[src/rtl/sum_accum5.sv]
// ---------------------------------------------------------------------------
// sum_accum5
//   Collects blocks of N signed 5-bit samples (from the 5-bit signed adder's
//   sum) and presents, once per block, their exact signed total together with
//   the block's signed maximum and minimum sample.
//
// Ports
//   clk        rising-edge clock for all state
//   rst        asynchronous, active-high reset
//   sum_in     5-bit signed sample
//   in_valid   sum_in carries a sample this cycle
//   in_ready   block accepts a sample this cycle (1 in ACCUM, 0 in HOLD)
//   acc_out    8-bit signed total of the last completed block
//   max_out    signed maximum sample of the last completed block
//   min_out    signed minimum sample of the last completed block
//   out_valid  block result is presented
//   out_ready  consumer takes the result this cycle
//   state      current FSM state (0 = ACCUM, 1 = HOLD), for observation only
//
// Handshakes (both sides): a transfer happens on a rising clk edge where
// valid=1 and ready=1 are both high; nothing else moves data. A producer's
// valid while ready=0 is ignored, and out_ready is ignored while out_valid=0.
// ---------------------------------------------------------------------------
module sum_accum5 #(
    parameter int N = 8  // samples per block, legal range 2..8
) (
    input  logic              clk,
    input  logic              rst,
    input  logic signed [4:0] sum_in,
    input  logic              in_valid,
    output logic              in_ready,
    output logic signed [7:0] acc_out,
    output logic signed [4:0] max_out,
    output logic signed [4:0] min_out,
    output logic              out_valid,
    input  logic              out_ready,
    output logic              state
);

    localparam logic [0:0] ACCUM = 1'b0;
    localparam logic [0:0] HOLD  = 1'b1;

    localparam logic [3:0] LAST = 4'(N - 1);

    logic [0:0]        state_q;
    logic signed [7:0] acc;
    logic [3:0]        cnt;
    logic signed [4:0] run_max;
    logic signed [4:0] run_min;

    logic              xfer;
    logic              first;
    logic              last;
    logic signed [7:0] acc_next;
    logic signed [4:0] max_next;
    logic signed [4:0] min_next;

    // Moore output: ready depends on state only, never on in_valid.
    assign in_ready = (state_q == ACCUM);
    assign state    = state_q[0];
    assign xfer     = in_valid && in_ready;

    always_comb begin
        first    = (cnt == 4'd0);
        last     = (cnt == LAST);
        // 8 bits hold N*(-16) .. N*15 for N<=8, so the sum never wraps.
        acc_next = acc + {{3{sum_in[4]}}, sum_in};
        // The first sample of a block seeds max/min directly so the reset
        // value 0 never leaks into a block's result. Ties keep the old value.
        max_next = run_max;
        min_next = run_min;
        if (first) begin
            max_next = sum_in;
            min_next = sum_in;
        end else begin
            if (sum_in > run_max) max_next = sum_in;
            if (sum_in < run_min) min_next = sum_in;
        end
    end

    always_ff @(posedge clk or posedge rst) begin
        if (rst) begin
            state_q   <= ACCUM;
            acc       <= '0;
            cnt       <= '0;
            run_max   <= '0;
            run_min   <= '0;
            acc_out   <= '0;
            max_out   <= '0;
            min_out   <= '0;
            out_valid <= 1'b0;
        end else begin
            case (state_q)
                ACCUM: begin
                    if (xfer) begin
                        if (last) begin
                            // Result registers straight from the next-value
                            // logic, so out_valid rises one clock after the
                            // final transfer edge.
                            acc_out   <= acc_next;
                            max_out   <= max_next;
                            min_out   <= min_next;
                            out_valid <= 1'b1;
                            acc       <= '0;
                            cnt       <= '0;
                            run_max   <= max_next;
                            run_min   <= min_next;
                            state_q   <= HOLD;
                        end else begin
                            acc     <= acc_next;
                            cnt     <= cnt + 4'd1;
                            run_max <= max_next;
                            run_min <= min_next;
                        end
                    end
                end
                HOLD: begin
                    // Data outputs keep their values after the handshake
                    // until the next block completes.
                    if (out_valid && out_ready) begin
                        out_valid <= 1'b0;
                        state_q   <= ACCUM;
                    end
                end
                default: state_q <= ACCUM;
            endcase
        end
    end

endmodule

[config.mk]
export PLATFORM = asap7
export DESIGN_NAME = sum_accum5
export DESIGN_NICKNAME = d
export VERILOG_FILES = /design/src/rtl/sum_accum5.sv
export SDC_FILE = /design/constraint.sdc
export NUM_CORES = 1
export LEC_CHECK = 0
export CAP_MARGIN = 20
export CORE_MARGIN = 1
export CORE_UTILIZATION = 55
export CORNER = TC
export DETAILED_ROUTE_END_ITERATION = 6
export DONT_BUFFER_PORTS = 1
export HOLD_SLACK_MARGIN = 15.0
export PLACE_DENSITY_LB_ADDON = 0.2
export SLEW_MARGIN = 20
export SYNTH_ARGS = -nofsm -noshare
export SYNTH_HDL_FRONTEND = slang
export SYNTH_SLANG_ARGS = --single-unit
[constraint.sdc]
# times in ps, capacitances in fF
create_clock -name clk -period 400 [get_ports clk]
set_input_delay 40 -clock clk [delete_from_list [all_inputs] [get_ports clk]]
set_output_delay 40 -clock clk [all_outputs]
set_load 1 [all_outputs]
-- After elaboration in Yosys (flattened, before gate mapping)
Cells that the tools add are included.
- register bits: 42
- latch bits: 0
- bits in writable memories: 0
- memory bits (read-only): 0
- input port bits: 9
- output and inout bits: 21
- word-level logic and storage cells: 38
- memories kept: 0
- $add $sub $neg: 2
- $mul: 0
- div/mod/pow operators: 0
- magnitude comparators: 2
- equality and inequality tests: 4
- shift operators: 0
- multiplexer cells: 14
- bitwise operators: 1
- reduce and logical (&&, ||, !) cells: 6
- operators by type and width (cell ; count):
    5-bit two-way mux ; 4
    8-bit adder ; 1
    8-bit two-way mux ; 1
    1-bit two-way mux ; 6
    2-bit by 1-bit != test with 1-bit output (second input constant) ; 3
    3-bit AND reduction ; 2
    5-bit > comparator ; 1
    5-bit less-than comparator ; 1
    4-bit by 1-bit adder with 4-bit output (second input constant) ; 1
    4-bit by 3-bit == test with 1-bit output (second input constant) ; 1
    4-bit logical NOT ; 1
    4-bit two-way mux ; 1
    1-bit one-hot mux with 2 select lines ; 2
    1-bit logical AND ; 2
    2-bit AND reduction ; 1
    1-bit inverter ; 1

-- Longest topological paths before layout
Gate-level depths: netlist of the first run.
- word-level depth: 4
- gate-level depth with buffers: 12
- depth with buffers taken out: 11

-- Least setup slack after synthesis of the first run
OpenSTA, ideal clock, no wires.
- kind: register to register
- start point: register acc[1]
- end point: register acc[6]
- setup time: 28.2 ps
- arrival: 326.8 ps
- required time: 371.8 ps
- slack: 45.0 ps
- cell stages (with the launch flop): 10
- buffers on the path: 0
- clock period less this slack: 355.0 ps
- path through: DFFASRHQNx1 -> OA211x2 -> OR3x2 -> INVx5 -> FAx1 -> OR4x1 -> AND2x2 -> XNOR2x2 -> OR3x1 -> OAI21x1
- cells in the longest elaborated chain, start to end: 2
- RTL lines (element ; RTL line ; RTL):
    from (decl) ; 46 ; logic signed [7:0] acc;
    from (signal assigned) ; 110 ; acc <= acc_next;
    8-bit adder ; 67 ; acc_next = acc + {{3{sum_in[4]}}, sum_in};
    8-bit two-way mux ; 96 ; if (last) begin
No other way between the ends.
A chain may end at the register's enable or synchronous reset.

-- Worst setup path after layout of the first run
Same ends and word-level chain as after synthesis.

==> flow_metrics.py, run 1 <==
metrics = {
    "layout": {
        "nets": 332,
        "synthToLayoutAreaGrowth_pct": 10.9,
        "final_cell_mix": "DFFASRHQNx1, TIEHIx1, INVx1, NAND2x1, BUFx2",
        "final_area_sq_um": 41.7,
        "diodes": 0,
        "drive_gt1_frac": 0.267,
    },
    "setup_path": {
        "crit_start": "acc[1]",
        "r2r_start": "acc[1]",
        "crit_required_ps": 435,
        "criticalPathCategory": "reg2reg",
        "start_kind": "register",
        "cp_max_fo": 4,
        "end_kind": "register",
        "worst_ep_arrival_time_ps": 403,
    },
    "timing": {
        "fmax_ghz": 2.72,
        "fin_hold_ws_ps": 18.9,
        "setup_violations": 0,
        "hold_violations": 0,
        "slew_headroom": 0.472,
        "worst_pin_slew_ps": 169,
        "finalCriticalPeriod_ps": 368,
        "skew_ps": 5.06,
        "fin_tns_setup_ps": 0,
        "rsz0062_at_grt": "no",
        "timing.final.max_slew_violations": 0,
        "period_share": 0.919,
    },
    "pwr": {
        "vdd_drop_max_uv": 3560,
        "p_leak_nw": 26.8,
        "p_per_area_nw_per_um2": 15500,
    },
    "clock_network": {
        "cts-resized-gates": 0,
        "clk_latency_ps": 54,
        "cts_made_buffers": 5,
        "cts_tree": "done",
        "htreeDepth": 2,
        "clockRootBuffer": "BUFx2",
        "clk_pin_slew_ps": 38,
        "clock_path_buffers": 2,
        "clock_sinks": 42,
        "post-cts-setup-buffers": 0,
    },
    "route": {
        "wl_per_cell_um": 1.82,
        "drtPass1Iterations": 2,
        "drt_iter0_drc": 92,
        "wl_m3_um": 347,
        "vias": 2621,
        "postRouteAntennaNets": 0,
        "drc": 0,
        "wl_m2_um": 263,
        "wirelength_um": 697,
        "dr_wl_m4_um": 69,
        "via_per_inst": 6.86,
    },
    "global_route": {
        "grt_pass1_vias": 2265,
        "grt_pass1_wl_mm": 1.11,
        "grt_use_total": 0.0816,
        "grt.overflow.total": 0,
        "grt_max_degree": 25,
    },
    "synth": {
        "synth-seq-area-share": 0.423,
        "avgSynthCellArea_sq_um": 0.138,
        "yosysWarnings": 1,
        "synthesis.area_sq_um": 37.6,
        "synth.distinct_cells": 34,
        "synth-seq-cells": 42,
        "synth_top_area_frac": 0.423,
        "synth.largest_area_cell": "DFFASRHQNx1",
        "synthCells": 273,
        "synth_top_cells_by_area": "DFFASRHQNx1, NAND2x1, INVx1",
    },
    "flow_run": {
        "maxCapViolCount": 0,
    },
    "die": {
        "start_util": 0.566,
        "die_area_sq_um": 105,
        "io_pins": 30,
        "die_h_um": 10.3,
        "core_sq_um": 66.5,
        "die_w_um": 10.3,
        "row_count": 30,
    },
    "placed_design": {
        "io_buffers": 0,
        "dp_hpwl_um": 474,
        "placed_area_sq_um": 39.8,
        "gp_congestion": 0.541,
    },
    "hold_path": {
        "min_path_type": "in2reg",
        "hold_start": "sum_in[4]",
    },
    "outcome": {
        "outcome": "finished, final reports clean",
    },
}
-- report_power, final --
part / internal (mW) / switching (mW) / leakage (nW)
clock: 0.0340 / 0.0390 / 0.955
sequential: 0.203 / 0.0561 / 7.45
combinational: 0.157 / 0.158 / 18.4
total: 0.394 / 0.253 / 26.8
-- metal layers --
layer,share of wire,vias up,global-route usage
M7,0,-,0
M6,0,0,0
M5,0.024,0,0.0187
M4,0.099,21,0.0236
M3,0.50,168,0.163
M2,0.38,1468,0.193
M1,-,964,-
-- registers in the layout, summed over array words and instances, names as in the netlist --
name and flops:
acc 8, acc_out 8, max_out 5, min_out 5, run_max 5, run_min 5
cnt 4, out_valid 1, state 1
-- final timing paths --
check / cells after the start / to / slack (ps)
setup / recovery: 9 / acc[6] / 32
hold / removal: 2 / max_out[4] / 19
setup reg to reg: 9 / acc[6] / 32
hold reg to reg: 1 / max_out[2] / 55
max in group asynchronous: 3 / acc_out[1] / 272
min in group asynchronous: 2 / max_out[0] / 19
-- through the flow --
step | setup WS [ps] | util | total power, mW | std cells
CTS | 30.9 | 0.625 | 0.648 | 380
detailed placement | 36.0 | 0.598 | 0.566 | 359
global route | 20.7 | 0.627 | 0.672 | 382
global placement | 39.9 | 0.598 | 0.562 | 359
floorplan | 45.0 | - | 0.547 | 314
finish | 32.4 | 0.627 | 0.647 | 382
-- cell type report --
class / count / area (sq um)
tap: 60 / 1.75
timing repair buffer: 19 / 1.44
sequential: 42 / 15.9
clock buffer: 8 / 0.816
multi-input combinational: 170 / 17.9
inverter: 41 / 1.98
tie: 42 / 1.84
fill: 366 / 24.8
-- worst max-delay path: stages (launching register included) --
cell,delay [ps]
DFFASRHQNx1,82
OA211x2,50
OR3x2,45
INVx5,12
FAx1,26
OR4x1,43
AND2x2,21
XNOR2x2,27
OR3x1,33
OAI21x1,9
-- synthesized netlist by cell type --
cell          n
OR4x1         7
OR3x2         2
DFFASRHQNx1  42
INVx8         1
AO222x2       1
BUFx4f        1
AND4x1       14
TIEHIx1       1
NOR2x1        8
AOI21x1       6
OA222x2       1
AND2x2        6
FAx1          2
OAI21x1      11
NAND2x2       1
OA22x2        2
XNOR2x2       9
BUFx2        10
OR2x2         4
INVx5         1
OA21x2       14
XOR2x2        4
BUFx12f       1
BUFx3         7
OR3x1        15
INVx2         2
NAND2x1      23
AND3x1        8
AO21x1       17
OA211x2      10
INVx1        37
AO22x1        3
AO32x1        1
MAJx2         1
-- timing repair --
| item | CTS | global route |
|---|---|---|
| hold buffers | 13 | 2 |
| hold endpoints to repair | 42 | 2 |
| endpoints found under the setup margin | 0 | 0 |
-- cell families (layout without fill, tap and decap cells) --
family | count (synthesis) | after routing | synth area share
AOI/OAI and AO/OA | 66 | 66 | 0.192
adders and majority gates | 3 | 3 | 0.0143
and+or+nand+nor | 88 | 88 | 0.215
DFF | 42 | 42 | 0.423
buffers and inverters | 60 | 68 | 0.0985
xor gates and xnor gates | 13 | 13 | 0.0554
other | 1 | 42 | 0.00116
No activity file was read; power rests on OpenSTA's default activity.
==> run 2, diff against run 1 <==
CORE_MARGIN = not set   (was 1)
MAX_ROUTING_LAYER = M5   (was not set)
clock period = 340 ps   (was 400 ps; I/O delays follow)
==> run 2 against run 1 <==
Net effect: setup slack lost 31 ps; die area is the same; highest routed layer unchanged; routed wire length shrank 2.9%; largest power group unchanged; register-to-register slack lost 31 ps.
==> flow_metrics.py, run 2 (synthesis results as in run 1) <==
metrics = {
    "pwr": {
        "p_per_area_nw_per_um2": 18300,
        "p_leak_nw": 28.3,
        "vdd_drop_max_uv": 4420,
    },
    "timing": {
        "setup_ws_ps": 1.80,
        "rsz0062_at_grt": "yes",
        "setup_violations": 0,
        "worst_pin_slew_ps": 127,
        "period_share": 0.995,
        "timing.final.max_slew_violations": 0,
        "fin_tns_setup_ps": 0,
        "fmax_ghz": 2.96,
        "skew_ps": 6.37,
        "finalCriticalPeriod_ps": 338,
        "slew_headroom": 0.602,
        "hold_violations": 0,
    },
    "route": {
        "wl_m3_um": 331,
        "wl_per_cell_um": 1.72,
        "wirelength_um": 677,
        "postRouteAntennaNets": 0,
        "wl_m2_um": 258,
        "vias": 2578,
        "drc": 0,
        "via_per_inst": 6.56,
        "drtPass1Iterations": 2,
        "drt_iter0_drc": 26,
        "dr_wl_m4_um": 67,
    },
    "placed_design": {
        "io_buffers": 0,
        "dp.cells": 367,
        "pre_cts_ws_ps": 5.39,
        "gp_congestion": 0.572,
        "dp_hpwl_um": 460,
        "placed_area_sq_um": 40.5,
    },
    "global_route": {
        "grt-busiest-layer": "M2",
        "m2_usage": 0.183,
        "grt_use_total": 0.103,
        "grt_max_degree": 43,
        "grt_pass1_wl_mm": 1.09,
        "gr-usage-m3": 0.160,
        "grt.overflow.total": 0,
        "grt_pass1_vias": 2294,
        "grt_util_m4": 0.0217,
    },
    "clock_network": {
        "htreeDepth": 2,
        "cts_made_buffers": 5,
        "cts_tree": "done",
        "clock_sinks": 42,
        "clk_pin_slew_ps": 39,
        "clockRootBuffer": "BUFx2",
        "clock_path_buffers": 2,
        "clk_latency_ps": 56,
    },
    "layout": {
        "synthToLayoutAreaGrowth_pct": 13.3,
        "diodes": 0,
        "final_area_sq_um": 42.6,
        "final_cell_count_no_fill": 393,
        "drive_gt1_frac": 0.291,
        "final_cell_mix": "DFFASRHQNx1, TIEHIx1, INVx1, NAND2x1, BUFx2",
        "nets": 343,
        "top_regs": "acc (8), acc_out (8)",
    },
    "outcome": {
        "outcome": "finished, final reports clean",
    },
    "die": {
        "core_sq_um": 66.5,
        "io_pins": 30,
        "die_h_um": 10.3,
        "start_util": 0.566,
        "row_count": 30,
        "die_area_sq_um": 105,
        "die_w_um": 10.3,
    },
    "setup_path": {
        "cp_max_fo": 3,
        "crit_required_ps": 375,
        "criticalPathCategory": "reg2reg",
        "worst_ep_arrival_time_ps": 373,
        "reg2reg_slack_ps": 2,
        "r2r_start": "acc[1]",
        "start_kind": "register",
        "reg2regPathDepth": 9,
        "r2r_end": "acc[6]",
        "end_kind": "register",
    },
    "flow_run": {
        "maxCapViolCount": 0,
    },
    "hold_path": {
        "min_path_type": "in2async",
    },
}
## run 2: cell type report
type                    instances  area [sq um]
inverters                      41          1.98
multi-input cells             170          17.9
fillers                       376          23.9
flip-flops and latches         42          15.9
well taps                      60          1.75
tie cells                      42          1.84
repair buffers                 30          2.38
clock buffers                   8         0.816
## run 2: repair_timing
| item | 4_1_cts | 5_1_grt |
|---|---|---|
| setup endpoints to repair | 0 | 1 |
| gates resized for setup | 0 | 0 |
| setup buffers | 0 | 1 |
| endpoints found under the hold margin | 71 | 0 |
| hold buffers | 17 | 0 |
## run 2: power breakdown
part           total (mW)  internal (mW)  switching (mW)
registers           0.301          0.239          0.0616
logic               0.393          0.201           0.192
clock network      0.0853         0.0399          0.0454
total               0.780          0.481           0.299
## run 2: critical path, cell delays in order, from the launching register on
cell and delay [ps]:
DFFASRHQNx1 70, OA211x2 42, OR3x2 40, INVx5 11, FAx1 26, OR4x1 41
AND2x2 21, XNOR2x2 27, OR3x1 31, OAI21x1 9
## run 2: worst max-delay path by stage
stage                      start      to  slack, ps  depth (start not counted)
after floorplan           acc[1]  acc[6]         -8                          9
after global placement    acc[1]  acc[6]          9                          9
after detailed placement  acc[1]  acc[6]          5                          9
after CTS                 acc[1]  acc[6]          2                          9
after global routing      acc[1]  acc[6]         -4                         10
final                     acc[1]  acc[6]          2                          9
## run 2: routing by layer
metal	vias to the layer above	share of wire
M7	-	0
M6	0	0
M5	0	0.030
M4	21	0.099
M3	144	0.49
M2	1427	0.38
M1	986	-
## run 2: stage by stage
stage / power, mW / util / hold WS (ps)
floorplan: 0.644 / - / 46.0
global placement: 0.675 / 0.609 / 45.4
CTS: 0.780 / 0.640 / 15.9
finish: 0.780 / 0.641 / 13.2
detailed placement: 0.679 / 0.609 / 45.6
global route: 0.809 / 0.641 / 16.8
==> run 3, diff against run 2 <==
ABC_CLOCK_PERIOD_IN_PS = 340   (was not set)
PLACE_DENSITY = 0.75   (was not set)
PLACE_DENSITY_LB_ADDON = not set   (was 0.2)
==> run 3 against run 2 <==
Net effect: sequential power barely moved; combinational power barely moved; first-iteration DRC count rose to 2.7 times the previous value; clock skew fell by 0.41 ps; hold slack improved by 7.9 ps; non-clock buffer count rose by 2; design area fell by 0.17%; clock-buffer cell count fell by 3; critical path type unchanged.
==> flow_metrics.py, run 3 (synthesis results as in run 1) <==
metrics = {
    "setup_path": {
        "r2r_end": "acc[6]",
        "crit_required_ps": 377,
        "reg2regPathDepth": 9,
        "criticalPathCategory": "reg2reg",
        "critPathMaxStageDelay_ps": 71,
        "crit_slowest_cell": "DFFASRHQNx1",
        "r2r_start": "acc[1]",
        "path_cells": "OA211x2 -> OR3x2 -> INVx5 -> FAx1 -> OR4x1 -> AND2x2 -> XNOR2x2 -> OR3x1 -> OAI21x1",
        "worst_ep_arrival_time_ps": 375,
        "reg2reg_slack_ps": 1,
        "end_kind": "register",
        "cp_max_fo": 3,
        "start_kind": "register",
    },
    "route": {
        "wirelength_um": 662,
        "wl_per_cell_um": 1.68,
        "vias": 2553,
        "postRouteAntennaNets": 0,
        "wl_m3_um": 330,
        "drc": 0,
        "wl_m2_um": 243,
        "via_per_inst": 6.46,
        "drt_iter0_drc": 70,
        "dr_wl_m4_um": 68,
        "drtPass1Iterations": 3,
    },
    "timing": {
        "fin_hold_ws_ps": 21.0,
        "setup_violations": 0,
        "fmax_ghz": 2.95,
        "timing.final.max_slew_violations": 0,
        "hold_violations": 0,
        "rsz0062_at_grt": "yes",
        "setup_ws_ps": 1.50,
        "period_share": 0.996,
        "finalCriticalPeriod_ps": 339,
        "skew_ps": 5.97,
        "slew_headroom": 0.599,
        "worst_pin_slew_ps": 128,
    },
    "global_route": {
        "grt.overflow.total": 0,
        "grt_max_degree": 43,
        "grt_pass1_wl_mm": 1.10,
        "grt_pass1_vias": 2281,
        "grt_use_total": 0.103,
    },
    "die": {
        "core_sq_um": 66.5,
        "io_pins": 30,
        "row_count": 30,
        "die_w_um": 10.3,
        "die_area_sq_um": 105,
        "start_util": 0.566,
        "die_h_um": 10.3,
    },
    "clock_network": {
        "clk_pin_slew_ps": 42,
        "clock_path_buffers": 2,
        "post-cts-setup-buffers": 0,
        "clk_latency_ps": 57,
        "cts_tree": "done",
        "cts-resized-gates": 0,
        "clockRootBuffer": "BUFx2",
        "clock_sinks": 42,
        "cts_made_buffers": 5,
        "htreeDepth": 2,
    },
    "pwr": {
        "p_leak_nw": 28.0,
        "vdd_drop_max_uv": 3660,
        "p_per_area_nw_per_um2": 17900,
        "p_total_uw": 763,
    },
    "layout": {
        "final_cell_mix": "DFFASRHQNx1, TIEHIx1, INVx1, BUFx2, NAND2x1",
        "top_regs": "acc (8), acc_out (8)",
        "diodes": 0,
        "drive_gt1_frac": 0.296,
        "nFillCells": 360,
        "final_cell_count_no_fill": 395,
        "synthToLayoutAreaGrowth_pct": 13.1,
        "nets": 345,
    },
    "placed_design": {
        "dp.cells": 367,
        "gp_congestion": 0.557,
        "io_buffers": 0,
        "dp_hpwl_um": 456,
        "pre_cts_ws_ps": 6.80,
    },
    "hold_path": {
        "min_path_type": "in2reg",
        "worstHoldPathCells": 3,
        "holdPathEnd": "run_max[2]",
        "hold_start": "sum_in[2]",
    },
    "flow_run": {
        "maxCapViolCount": 0,
    },
    "outcome": {
        "outcome": "finished, final reports clean",
    },
}
-- run 3: cell count changes in the layout (fill, tap and decap cells not counted) --
cell / change
BUFx10: -1
BUFx2: +2
INVx3: +2
INVx5: +1
BUFx3: -1
BUFx8: -1
-- run 3: critical path, delay by kind of cell (launching register included) --
family          cells  cell delay (ps)
flops               1               71
buf+inv             1               11
simple gates        4              133
xor+xnor            1               27
fa+ha+maj           1               25
compound gates      2               51
-- run 3: final cells by class --
cell class | count | area, sq um | area share
Multi-Input combinational cell | 170 | 17.9 | 0.422
Sequential cell | 42 | 15.9 | 0.374
Timing Repair Buffer | 32 | 2.51 | 0.0589
Inverter | 41 | 1.98 | 0.0466
Tie cell | 42 | 1.84 | 0.0432
Tap cell | 60 | 1.75 | 0.0411
Clock buffer | 5 | 0.365 | 0.00857
Clock inverter | 3 | 0.248 | 0.00583
-- run 3: through the flow --
| stage | cell area, sq um | setup TNS, ps | utilization |
|---|---|---|---|
| 2_1_floorplan | 39.4 | -7.64 | - |
| 3_3_place_gp | 40.5 | 0 | 0.609 |
| 3_5_place_dp | 40.5 | 0 | 0.609 |
| 4_1_cts | 42.5 | 0 | 0.639 |
| 5_1_grt | 42.5 | -9.72 | 0.640 |
| 6_report | 42.5 | 0 | 0.640 |
-- run 3: worst max-delay path by stage --
stage,from,end,cells after the start
floorplan,acc[1],acc[6],9
global placement,acc[1],acc[6],9
detailed placement,acc[1],acc[6],9
CTS,acc[1],acc[6],9
global route,acc[1],acc[6],9
finish,acc[1],acc[6],9
-- run 3: layer usage --
layer / track usage / vias up / part of all wire
M7: - / - / 0
M6: - / 0 / 0
M5: 0.0218 / 0 / 0.029
M4: 0.0191 / 24 / 0.10
M3: 0.165 / 146 / 0.50
M2: 0.180 / 1393 / 0.37
M1: - / 990 / -
-- run 3: power breakdown --
group          total [mW]  internal [mW]  switching (mW)
combinational       0.392          0.200           0.192
clock              0.0711         0.0195          0.0517
sequential          0.300          0.239          0.0611
total               0.763          0.458           0.305
-- run 3: timing repair --
item / 4_1_cts / 5_1_grt
endpoints found under the hold margin: 72 / 1
endpoints found under the setup margin: 0 / 2
hold buffers: 19 / 1
